===== config.mk =====
export PLATFORM = asap7
export DESIGN_NAME = mul_div_unit_flat
export DESIGN_NICKNAME = d
export VERILOG_FILES = /design/src/rtl/mdu_pkg.sv /design/src/rtl/mul_div_unit_if.sv /design/src/rtl/mdu_signfix.sv /design/src/rtl/mul_div_unit.sv /design/src/flat_wrapper.sv
export SDC_FILE = /design/constraint.sdc
export NUM_CORES = 1
export LEC_CHECK = 0
export BUFFER_PORTS_ARGS = -buffer_cell BUFx2_ASAP7_75t_R
export CAP_MARGIN = 15
export CELL_PAD_IN_SITES_DETAIL_PLACEMENT = 0
export CELL_PAD_IN_SITES_GLOBAL_PLACEMENT = 2
export CORE_MARGIN = 3
export CORE_UTILIZATION = 37
export CORNER = BC
export CTS_CLUSTER_DIAMETER = 25
export DETAILED_ROUTE_END_ITERATION = 12
export PLACE_DENSITY_LB_ADDON = 0.1
export SYNTH_ARGS = -nofsm -noshare
export SYNTH_HDL_FRONTEND = slang
export SYNTH_SLANG_ARGS = --single-unit

===== constraint.sdc =====
# times in ps, capacitances in fF
create_clock -name clk -period 510 [get_ports clk]
set_clock_uncertainty 20 [all_clocks]
set_input_delay 127.5 -clock clk [delete_from_list [all_inputs] [get_ports clk]]
set_output_delay 127.5 -clock clk [all_outputs]
set_load 2 [all_outputs]

===== src/rtl/mdu_pkg.sv =====
// Shared types for the multiply/divide unit: opcode encoding, FSM states and
// small opcode-classification helpers.
package mdu_pkg;

    typedef enum logic [2:0] {
        MULT  = 3'd0,
        MULTU = 3'd1,
        DIV   = 3'd2,
        DIVU  = 3'd3,
        MTHI  = 3'd4,
        MTLO  = 3'd5
    } md_op_t;

    typedef enum logic [1:0] {
        IDLE = 2'd0,
        RUN  = 2'd1,
        FIX  = 2'd2
    } mdu_state_t;

    function automatic logic is_arith_op(input md_op_t op);
        return (op == MULT) || (op == MULTU) || (op == DIV) || (op == DIVU);
    endfunction

    function automatic logic is_mul_op(input md_op_t op);
        return (op == MULT) || (op == MULTU);
    endfunction

    function automatic logic is_signed_op(input md_op_t op);
        return (op == MULT) || (op == DIV);
    endfunction

endpackage


===== src/rtl/mul_div_unit_if.sv =====
// Issue/result bundle between the pipeline (master) and the multiply/divide unit (slave).
interface mul_div_unit_if
    import mdu_pkg::*;
#(
    parameter int WIDTH = 32
);
    logic             start;
    md_op_t           op;
    logic [WIDTH-1:0] a;
    logic [WIDTH-1:0] b;
    logic             cancel;
    logic             busy;
    logic             done;
    logic [WIDTH-1:0] hi;
    logic [WIDTH-1:0] lo;

    modport master (
        output start, op, a, b, cancel,
        input  busy, done, hi, lo
    );

    modport slave (
        input  start, op, a, b, cancel,
        output busy, done, hi, lo
    );
endinterface


===== src/rtl/mdu_signfix.sv =====
// Combinational sign handling: operand magnitudes on issue, and sign correction
// of the unsigned 2*WIDTH result (product, or remainder:quotient pair).
module mdu_signfix #(
    parameter int WIDTH = 32
) (
    input  logic [WIDTH-1:0]   a_i,
    input  logic [WIDTH-1:0]   b_i,
    input  logic               signed_i,
    output logic [WIDTH-1:0]   mag_a_o,
    output logic [WIDTH-1:0]   mag_b_o,
    output logic               neg_a_o,
    output logic               neg_b_o,
    input  logic [2*WIDTH-1:0] raw_i,
    input  logic               is_mul_i,
    input  logic               neg_a_i,
    input  logic               neg_b_i,
    output logic [2*WIDTH-1:0] res_o
);
    logic [WIDTH-1:0] raw_hi;
    logic [WIDTH-1:0] raw_lo;
    logic [WIDTH-1:0] fix_hi;
    logic [WIDTH-1:0] fix_lo;

    always_comb begin
        neg_a_o = signed_i & a_i[WIDTH-1];
        neg_b_o = signed_i & b_i[WIDTH-1];
        mag_a_o = neg_a_o ? -a_i : a_i;
        mag_b_o = neg_b_o ? -b_i : b_i;
    end

    // Divide: quotient takes the XOR of the signs, remainder follows the dividend.
    always_comb begin
        raw_hi = raw_i[2*WIDTH-1:WIDTH];
        raw_lo = raw_i[WIDTH-1:0];
        fix_hi = neg_a_i ? -raw_hi : raw_hi;
        fix_lo = (neg_a_i ^ neg_b_i) ? -raw_lo : raw_lo;
        if (is_mul_i) begin
            res_o = (neg_a_i ^ neg_b_i) ? -raw_i : raw_i;
        end else begin
            res_o = {fix_hi, fix_lo};
        end
    end

endmodule


===== src/rtl/mul_div_unit.sv =====
// Iterative radix-2 multiply/divide unit with architectural HI/LO registers.
// One shift register and one WIDTH+1-bit adder/subtractor serve both algorithms.
module mul_div_unit
    import mdu_pkg::*;
#(
    parameter int WIDTH = 32,
    parameter int CNT_W = $clog2(WIDTH + 1)
) (
    input logic          clk,
    input logic          reset,
    mul_div_unit_if.slave bus
);
    mdu_state_t         state_q, state_d;
    logic [CNT_W-1:0]   cnt_q, cnt_d;
    logic [2*WIDTH-1:0] acc_q, acc_d;
    logic [WIDTH-1:0]   m_q, m_d;
    logic               is_mul_q, is_mul_d;
    logic               sign_a_q, sign_a_d;
    logic               sign_b_q, sign_b_d;
    logic [WIDTH-1:0]   hi_q, hi_d;
    logic [WIDTH-1:0]   lo_q, lo_d;
    logic               busy_q, busy_d;
    logic               done_q, done_d;

    logic [WIDTH-1:0]   mag_a, mag_b;
    logic               neg_a, neg_b;
    logic [2*WIDTH-1:0] fixed;

    logic [WIDTH:0]     add_x, add_y, add_s;
    logic [2*WIDTH-1:0] acc_step;

    mdu_signfix #(
        .WIDTH (WIDTH)
    ) u_signfix (
        .a_i      (bus.a),
        .b_i      (bus.b),
        .signed_i (is_signed_op(bus.op)),
        .mag_a_o  (mag_a),
        .mag_b_o  (mag_b),
        .neg_a_o  (neg_a),
        .neg_b_o  (neg_b),
        .raw_i    (acc_q),
        .is_mul_i (is_mul_q),
        .neg_a_i  (sign_a_q),
        .neg_b_i  (sign_b_q),
        .res_o    (fixed)
    );

    // Multiply adds m to the upper half; divide subtracts m from the upper half
    // shifted left by one (the restoring trial). Bit WIDTH is carry or borrow.
    always_comb begin
        add_x = is_mul_q ? {1'b0, acc_q[2*WIDTH-1:WIDTH]} : acc_q[2*WIDTH-1:WIDTH-1];
        add_y = is_mul_q ? {1'b0, m_q} : ~{1'b0, m_q};
        add_s = add_x + add_y + (WIDTH+1)'(!is_mul_q);
    end

    always_comb begin
        if (is_mul_q) begin
            acc_step = acc_q[0] ? {add_s, acc_q[WIDTH-1:1]}
                                : {1'b0, acc_q[2*WIDTH-1:1]};
        end else begin
            acc_step = add_s[WIDTH] ? {acc_q[2*WIDTH-2:0], 1'b0}
                                    : {add_s[WIDTH-1:0], acc_q[WIDTH-2:0], 1'b1};
        end
    end

    always_comb begin
        state_d  = state_q;
        cnt_d    = cnt_q;
        acc_d    = acc_q;
        m_d      = m_q;
        is_mul_d = is_mul_q;
        sign_a_d = sign_a_q;
        sign_b_d = sign_b_q;
        hi_d     = hi_q;
        lo_d     = lo_q;
        busy_d   = busy_q;
        done_d   = 1'b0;

        case (state_q)
            IDLE: begin
                busy_d = 1'b0;
                if (bus.start && !bus.cancel) begin
                    if (is_arith_op(bus.op)) begin
                        state_d  = RUN;
                        cnt_d    = CNT_W'(WIDTH);
                        busy_d   = 1'b1;
                        is_mul_d = is_mul_op(bus.op);
                        sign_a_d = neg_a;
                        sign_b_d = neg_b;
                        if (is_mul_op(bus.op)) begin
                            acc_d = {{WIDTH{1'b0}}, mag_b};
                            m_d   = mag_a;
                        end else begin
                            acc_d = {{WIDTH{1'b0}}, mag_a};
                            m_d   = mag_b;
                        end
                    end else if (bus.op == MTHI) begin
                        hi_d = bus.a;
                    end else if (bus.op == MTLO) begin
                        lo_d = bus.a;
                    end
                end
            end
            RUN: begin
                if (bus.cancel) begin
                    state_d = IDLE;
                    cnt_d   = '0;
                    busy_d  = 1'b0;
                end else begin
                    acc_d = acc_step;
                    cnt_d = cnt_q - CNT_W'(1);
                    if (cnt_q == CNT_W'(1)) begin
                        state_d = FIX;
                    end
                end
            end
            FIX: begin
                state_d = IDLE;
                cnt_d   = '0;
                busy_d  = 1'b0;
                if (!bus.cancel) begin
                    // A zero divisor leaves the dividend in the remainder half already.
                    hi_d   = fixed[2*WIDTH-1:WIDTH];
                    lo_d   = (!is_mul_q && (m_q == '0)) ? '1 : fixed[WIDTH-1:0];
                    done_d = 1'b1;
                end
            end
            default: begin
                state_d = IDLE;
                cnt_d   = '0;
                busy_d  = 1'b0;
            end
        endcase
    end

    always_ff @(posedge clk or posedge reset) begin
        if (reset) begin
            state_q  <= IDLE;
            cnt_q    <= '0;
            acc_q    <= '0;
            m_q      <= '0;
            is_mul_q <= 1'b0;
            sign_a_q <= 1'b0;
            sign_b_q <= 1'b0;
            hi_q     <= '0;
            lo_q     <= '0;
            busy_q   <= 1'b0;
            done_q   <= 1'b0;
        end else begin
            state_q  <= state_d;
            cnt_q    <= cnt_d;
            acc_q    <= acc_d;
            m_q      <= m_d;
            is_mul_q <= is_mul_d;
            sign_a_q <= sign_a_d;
            sign_b_q <= sign_b_d;
            hi_q     <= hi_d;
            lo_q     <= lo_d;
            busy_q   <= busy_d;
            done_q   <= done_d;
        end
    end

    assign bus.busy = busy_q;
    assign bus.done = done_q;
    assign bus.hi   = hi_q;
    assign bus.lo   = lo_q;

endmodule


===== src/flat_wrapper.sv =====
// flat-port wrapper written by rule: the top's interface ports become plain ports
module mul_div_unit_flat import mdu_pkg::*;
#(
    parameter int WIDTH = 32,
    parameter int CNT_W = $clog2(WIDTH + 1)
)
  (clk, reset, bus_start, bus_op, bus_a, bus_b, bus_cancel, bus_busy, bus_done, bus_hi, bus_lo);
  mul_div_unit_if #(.WIDTH(WIDTH)) bus_i ();
  input logic clk;
  input logic reset;
  input wire logic [$bits(bus_i.start)-1:0] bus_start;
  input wire logic [$bits(bus_i.op)-1:0] bus_op;
  input wire logic [$bits(bus_i.a)-1:0] bus_a;
  input wire logic [$bits(bus_i.b)-1:0] bus_b;
  input wire logic [$bits(bus_i.cancel)-1:0] bus_cancel;
  output wire logic [$bits(bus_i.busy)-1:0] bus_busy;
  output wire logic [$bits(bus_i.done)-1:0] bus_done;
  output wire logic [$bits(bus_i.hi)-1:0] bus_hi;
  output wire logic [$bits(bus_i.lo)-1:0] bus_lo;
  assign bus_i.start = bus_start;
  assign bus_i.op = bus_op;
  assign bus_i.a = bus_a;
  assign bus_i.b = bus_b;
  assign bus_i.cancel = bus_cancel;
  assign bus_busy = bus_i.busy;
  assign bus_done = bus_i.done;
  assign bus_hi = bus_i.hi;
  assign bus_lo = bus_i.lo;
  mul_div_unit #(.WIDTH(WIDTH), .CNT_W(CNT_W)) u_core (.clk(clk), .reset(reset), .bus(bus_i));
endmodule

# ---- After elaboration in Yosys (flattened, before gate mapping)
# Cells that the tools add are included.
dict set report word_totals {
  ff_bits 173
  in_bits 71
  wordCells 104
  output_inout_bits 66
}
dict set report op_classes {
  n_mux 44
  n_reduce_logical 19
  n_addsub 8
  n_eq_ne 18
  bitwise 4
}
# cell n
set ops {}
lappend ops {{$mux W32} 16}
lappend ops {{$mux W64} 8}
lappend ops {{$neg A32 Y32} 4}
lappend ops {{$pmux W32 S2} 2}
lappend ops {{$pmux W64 S2} 1}
lappend ops {{$mux W33} 2}
lappend ops {{$neg A64 Y64} 1}
lappend ops {{$add A33 B1 Y33} 1}
lappend ops {{$add A33 B33 Y33} 1}
lappend ops {{$not A32 Y33} 1}
lappend ops {{$logic_not A32 Y1} 1}
lappend ops {{$mux W6} 3}
lappend ops {{$pmux W6 S2} 1}
lappend ops {{$ne A2 B2 Y1 const B} 5}
lappend ops {{$mux W2} 4}
lappend ops {{$ne A2 B1 Y1 const B} 4}
lappend ops {{$eq A3 B2 Y1 const B} 2}
lappend ops {{$eq A3 B3 Y1 const B} 2}
lappend ops {{$eq A6 B1 Y1 const B} 1}
lappend ops {{$reduce_and A3 Y1} 2}
lappend ops {{$reduce_and A6 Y1} 1}
lappend ops {{$sub A6 B1 Y6 const B} 1}
lappend ops {{$mux W1} 5}
lappend ops {{$reduce_and A5 Y1} 1}
lappend ops {{16 further kinds} 23}

# ---- Longest topological paths before layout
dict set report depth {
  depth_word 8
  mapped_depth 22
  ltp_nobuf 12
}

# ---- Hierarchy
# From an unflattened synthesis, not the netlist that was laid out.
dict set report unflattened {
  hier_cells 2350
  area_unflattened_um2 278.157
}
# mod area_per_inst_um2 cells_each seq_area_each_um2 n_inst
set modules_own_cells {}
lappend modules_own_cells {mul_div_unit 222.053 1845 65.581 1}
lappend modules_own_cells {mdu_signfix 56.104 505 0.000 1}

# ---- Worst setup path before layout
# Ideal clock, no wire load.
dict set report synth_path {
  path_type {reg2reg}
  from {register u_core.is_mul_q}
  to {register u_core.acc_q[50]}
  path_buffers 11
  path_stages_with_launch 21
  setup_time_ps 15.5
  arrival_time_ps 514.8
  synth_period_minus_slack_ps 550.2
  required_time_ps 474.5
  setup_slack_ps -40.2
  path_cell_list {DFFASRHQNx1 BUFx3 BUFx2 BUFx2 BUFx2 BUFx2 BUFx2 BUFx2 BUFx2 BUFx2 XNOR2x2 FAx1 AOI221x1 OA211x2 OAI21x1 NAND2x1 AO221x1 BUFx3 BUFx2 OA211x2 OAI22x1}
}
dict set report synth_via {
  elab_chain_cells 7
  word_cells_on_any_way 10
  cone_classes {add/sub: 2; mux: 7; reduce/logical: 1}
}
# element line
set synth_lines {}
lappend synth_lines {{from (decl)} mul_div_unit.sv:17} ;# logic is_mul_q, is_mul_d;
lappend synth_lines {{from (signal assigned)} mul_div_unit.sv:155} ;# is_mul_q <= is_mul_d;
lappend synth_lines {{$mux W33 (on tied branches)} {mul_div_unit.sv:52, mul_div_unit.sv:53}}
lappend synth_lines {{$add A33 B33 Y33} mul_div_unit.sv:54} ;# add_s = add_x + add_y + (WIDTH+1)'(!is_mul_q);
lappend synth_lines {{$add A33 B1 Y33} mul_div_unit.sv:54}
lappend synth_lines {{$mux W64 (on tied branches)} {mul_div_unit.sv:62, mul_div_unit.sv:59}}
lappend synth_lines {{$mux W64 (*)} mul_div_unit.sv:58} ;# if (is_mul_q) begin
lappend synth_lines {{$mux W64 (*)} mul_div_unit.sv:106} ;# if (bus.cancel) begin
lappend synth_lines {{$pmux W64 S2 (*)} mul_div_unit.sv:80} ;# case (state_q)
lappend synth_lines {{to (signal assigned)} mul_div_unit.sv:141} ;# acc_q <= '0;
lappend synth_lines {{to (signal assigned)} mul_div_unit.sv:153} ;# acc_q <= acc_d;
lappend synth_lines {{to (decl)} mul_div_unit.sv:15} ;# logic [2*WIDTH-1:0] acc_q, acc_d;
# Every way passes the cells marked *; elsewhere a longest branch is shown, timed or not. The select of a mux whose other input is x is not followed.
# A chain may end at the register's enable or synchronous reset.

# ---- Final worst setup path
dict set report layout_path {
  from {register u_core.is_mul_q}
  to {register u_core.acc_q[35]}
}
# The elaborated chain is that of the path after synthesis.

==> flow_metrics.env <==
export IMPL_status="finished, violations left"
export IMPL_violations="negative setup slack"
export IMPL_cts_resized_gates=0
export IMPL_setup_viol=1
export IMPL_powerDensity_mw_per_mm2=17120
export IMPL_netlist_top_cells_count="AO21x1 (267), BUFx2 (201), XNOR2x2 (184), NAND2x1 (181), INVx1 (174)"
export IMPL_rsz0062_at_grt="no"
export IMPL_min_path_type="reg2reg"
export IMPL_fin_crit_sh_pct=100.1
export IMPL_ys_seq_area_share_pct=23.36
export IMPL_vias=23520
export IMPL_cts_tree="done"
export IMPL_grt_first_pass_wirelength_um=13630
export IMPL_synth_most_common_cell="AO21x1"
export IMPL_wl_per_cell_um=3.524
export IMPL_post_cts_setup_buffer_count=0
export IMPL_maxSlewHeadroom_pct=29.77
export IMPL_drt_iter0_drc=534
export IMPL_cts_max_level=4
export IMPL_grt_max_degree=108
export IMPL_drv_slew=0
export IMPL_critPathMaxFanout=107
export IMPL_final_area_sq_um=306.3
export IMPL_fin_cells=2777
export IMPL_cts_root_buf="BUFx8"
export IMPL_hold_buffers=0
export IMPL_worstPathRequired_ps=534
export IMPL_io_pins=137
export IMPL_leakagePower_nw=187.6
export IMPL_die_width_um=33.54
export IMPL_dp_hpwl_um=7534
export IMPL_synth_seq_cells=173
export IMPL_via_per_inst=8.470
export IMPL_insertedDiodeCount=0
export IMPL_die_h_um=33.54
export IMPL_placedCellCount=2745
export IMPL_yosysWarnings=1
export IMPL_cp_start_kind="flip-flop"
export IMPL_wl_um=9785
export IMPL_max_freq_ghz=1.958
export IMPL_worst_slew_pin_slew_ps=224.7
export IMPL_finalHoldViolations=0
export IMPL_yosysUniqueCellTypes=38
export IMPL_wl_m2_um=4185
export IMPL_clk_pin_slew_worst_paths_ps=12
export IMPL_cts_sinks=173
export IMPL_gp_congestion=0.5993
export IMPL_final_layout_size_suffix_gt1_share_pct=39.30
export IMPL_arrival_ps=535
export IMPL_path_class="reg2reg"
export IMPL_synth_async_reset_ratio_pct=100.0
export IMPL_cp_end_kind="flip-flop"
export IMPL_grt_use_total_pct=10.12
export IMPL_syn_inst=2325
export IMPL_setup_slack_ps=-0.6262
export IMPL_fp_row_count=101
export IMPL_finalNetCount=2583
export IMPL_ant_nets=0
export IMPL_areaGrowthSynthToFinish_pct=9.126
export IMPL_clock_path_buffers=2
export IMPL_dr_pass1_iters=5
export IMPL_die_area_sq_mm=0.001125
export IMPL_grt_pass1_vias=19870
export IMPL_grt_overflow_total=0
export IMPL_synth_flop_cell="DFFASRHQNx1"
export IMPL_yosys_area_top_type="DFFASRHQNx1"
export IMPL_clk_latency_ps=70
export IMPL_maxCapViolations=0
export IMPL_dr_wl_m4_um=1025
export IMPL_io_buffers=136
export IMPL_syn_avg_cell_area_sq_um=0.1207
export IMPL_wl_m3_um=4364
export IMPL_final_core_util_pct=40.87
export IMPL_dpl_cell_area_sq_um=297.1
export IMPL_netlist_area_sq_um=280.7
export IMPL_core_area_sq_um=749.5
export IMPL_irDropWorstVdd_mv=6.681
export IMPL_synth_largest_type_area_fraction_pct=23.36
export IMPL_cts_inserted_buffers=17
export IMPL_route_detailed_drc=0
export IMPL_fin_crit_ps=510.6
export IMPL_start_util_pct=37.45
export IMPL_ys_top_cells_by_area="DFFASRHQNx1 (23%), XNOR2x2 (11%), AO21x1 (8.3%)"
-- routing by layer --
metal	part of all wire, %	global-route usage, %	vias up
M1	-	-	8299
M7	0	0	-
M5	2.2	1.871	0
M6	0	0	0
M2	43	25.20	13750
M3	45	18.72	1371
M4	10	3.644	103
-- per-stage QoR --
stage,power (mW),setup WS (ps),hold WS [ps],TNS [ps]
6_report,5.244,-0.6262,19.35,-0.6262
5_1_grt,5.413,9.670,21.01,0
4_1_cts,5.228,59.00,20.07,0
3_5_place_dp,4.591,13.44,19.88,0
3_3_place_gp,4.577,14.12,19.24,0
2_1_floorplan,4.048,1.721,18.04,0
-- logic make-up (layout without fill, tap and decap cells) --
kind of cell | after synthesis | count (layout) | share of synthesized area [%]
xor+xnor | 235 | 235 | 13.43
flops | 173 | 173 | 23.36
buf+inv | 379 | 406 | 8.056
simple gates | 776 | 776 | 25.01
compound gates | 748 | 748 | 29.50
fa+ha+maj | 13 | 13 | 0.6337
other cells | 1 | 173 | 0.01558
-- power breakdown --
part	internal, mW	leakage [nW]	switching [mW]
combinational	1.86	160	1.71
clock	0.345	7.18	0.288
sequential	0.735	19.9	0.303
total	2.94	188	2.30
-- worst max-delay path: stages, from the launching register on --
cell         delay (ps)
DFFASRHQNx1          57
BUFx24               30
AND2x2               49
OR3x1                21
AND4x1               19
AND3x1               26
AND2x2               22
AO221x1              27
AND3x1               19
AO221x2              46
BUFx6f               27
NAND2x1              16
OA211x2              20
AO221x1              15
-- final timing paths --
| path | from | slack [ps] | endpoint | cells past startpoint |
|---|---|---|---|---|
| max in group asynchronous | reset | 313 | u_core.acc_q[46] | 3 |
| min in group asynchronous | reset | 47 | u_core.bus.lo[17] | 2 |
| worst max register to register | u_core.is_mul_q | -0.6 | u_core.acc_q[35] | 13 |
| worst max-delay path | u_core.is_mul_q | -0.6 | u_core.acc_q[35] | 13 |
| worst min register to register | u_core.bus.hi[31] | 19 | u_core.bus.hi[31] | 1 |
| worst min-delay path | u_core.bus.hi[31] | 19 | u_core.bus.hi[31] | 1 |
-- flip-flops by register name, indices dropped and copies added (netlist names) --
name             cells
u_core.bus.busy      1
u_core.sign_a_q      1
u_core.acc_q        64
u_core.is_mul_q      1
u_core.bus.hi       32
u_core.cnt_q         6
u_core.bus.done      1
u_core.state_q       2
u_core.sign_b_q      1
u_core.m_q          32
u_core.bus.lo       32
-- layout by cell type, fill, tap and decap left out, types with 3 or more instances in the layout --
cell          synthesis  routed
BUFx3                 4      53
OR5x1                 6       6
AO32x1               13      13
AO21x1              267     267
NOR2x1              116     116
DFFASRHQNx1         173     173
BUFx2               201     136
AOI211x1             14      14
AND5x1               19      19
NAND3x1               4       4
OA21x2              141     141
NAND2x1             181     181
AND3x1               65      65
XNOR2x2             184     184
OA22x2               30      30
OAI22x1              17      17
OR2x2                21      21
TIEHIx1               1     173
OR4x1                 7       7
AOI21x1              38      38
INVx5                 0       4
OR3x1               125     125
OA211x2             137     137
AND4x1               65      65
AO31x2                4       4
OA31x2               11      11
MAJx2                12      12
NOR3x1                3       3
BUFx16f               0      16
INVx1               174     172
CKINVDCx6p67          0       5
XOR2x2               51      51
AOI221x1              6       6
OAI21x1              36      36
AND2x2              163     163
AO221x1              31      30
BUFx6f                0      10
-- area by class of cell --
class / instances / area, sq um
inverters: 174 / 7.669
multi-input cells: 1772 / 192.5
repair buffers: 200 / 16.45
flip-flops and latches: 173 / 65.58
well taps: 253 / 7.377
fillers: 4056 / 443.2
tie cells: 173 / 7.567
clock buffers: 18 / 5.540
clock inverters: 14 / 3.660
No activity file was read; power rests on OpenSTA's default activity.
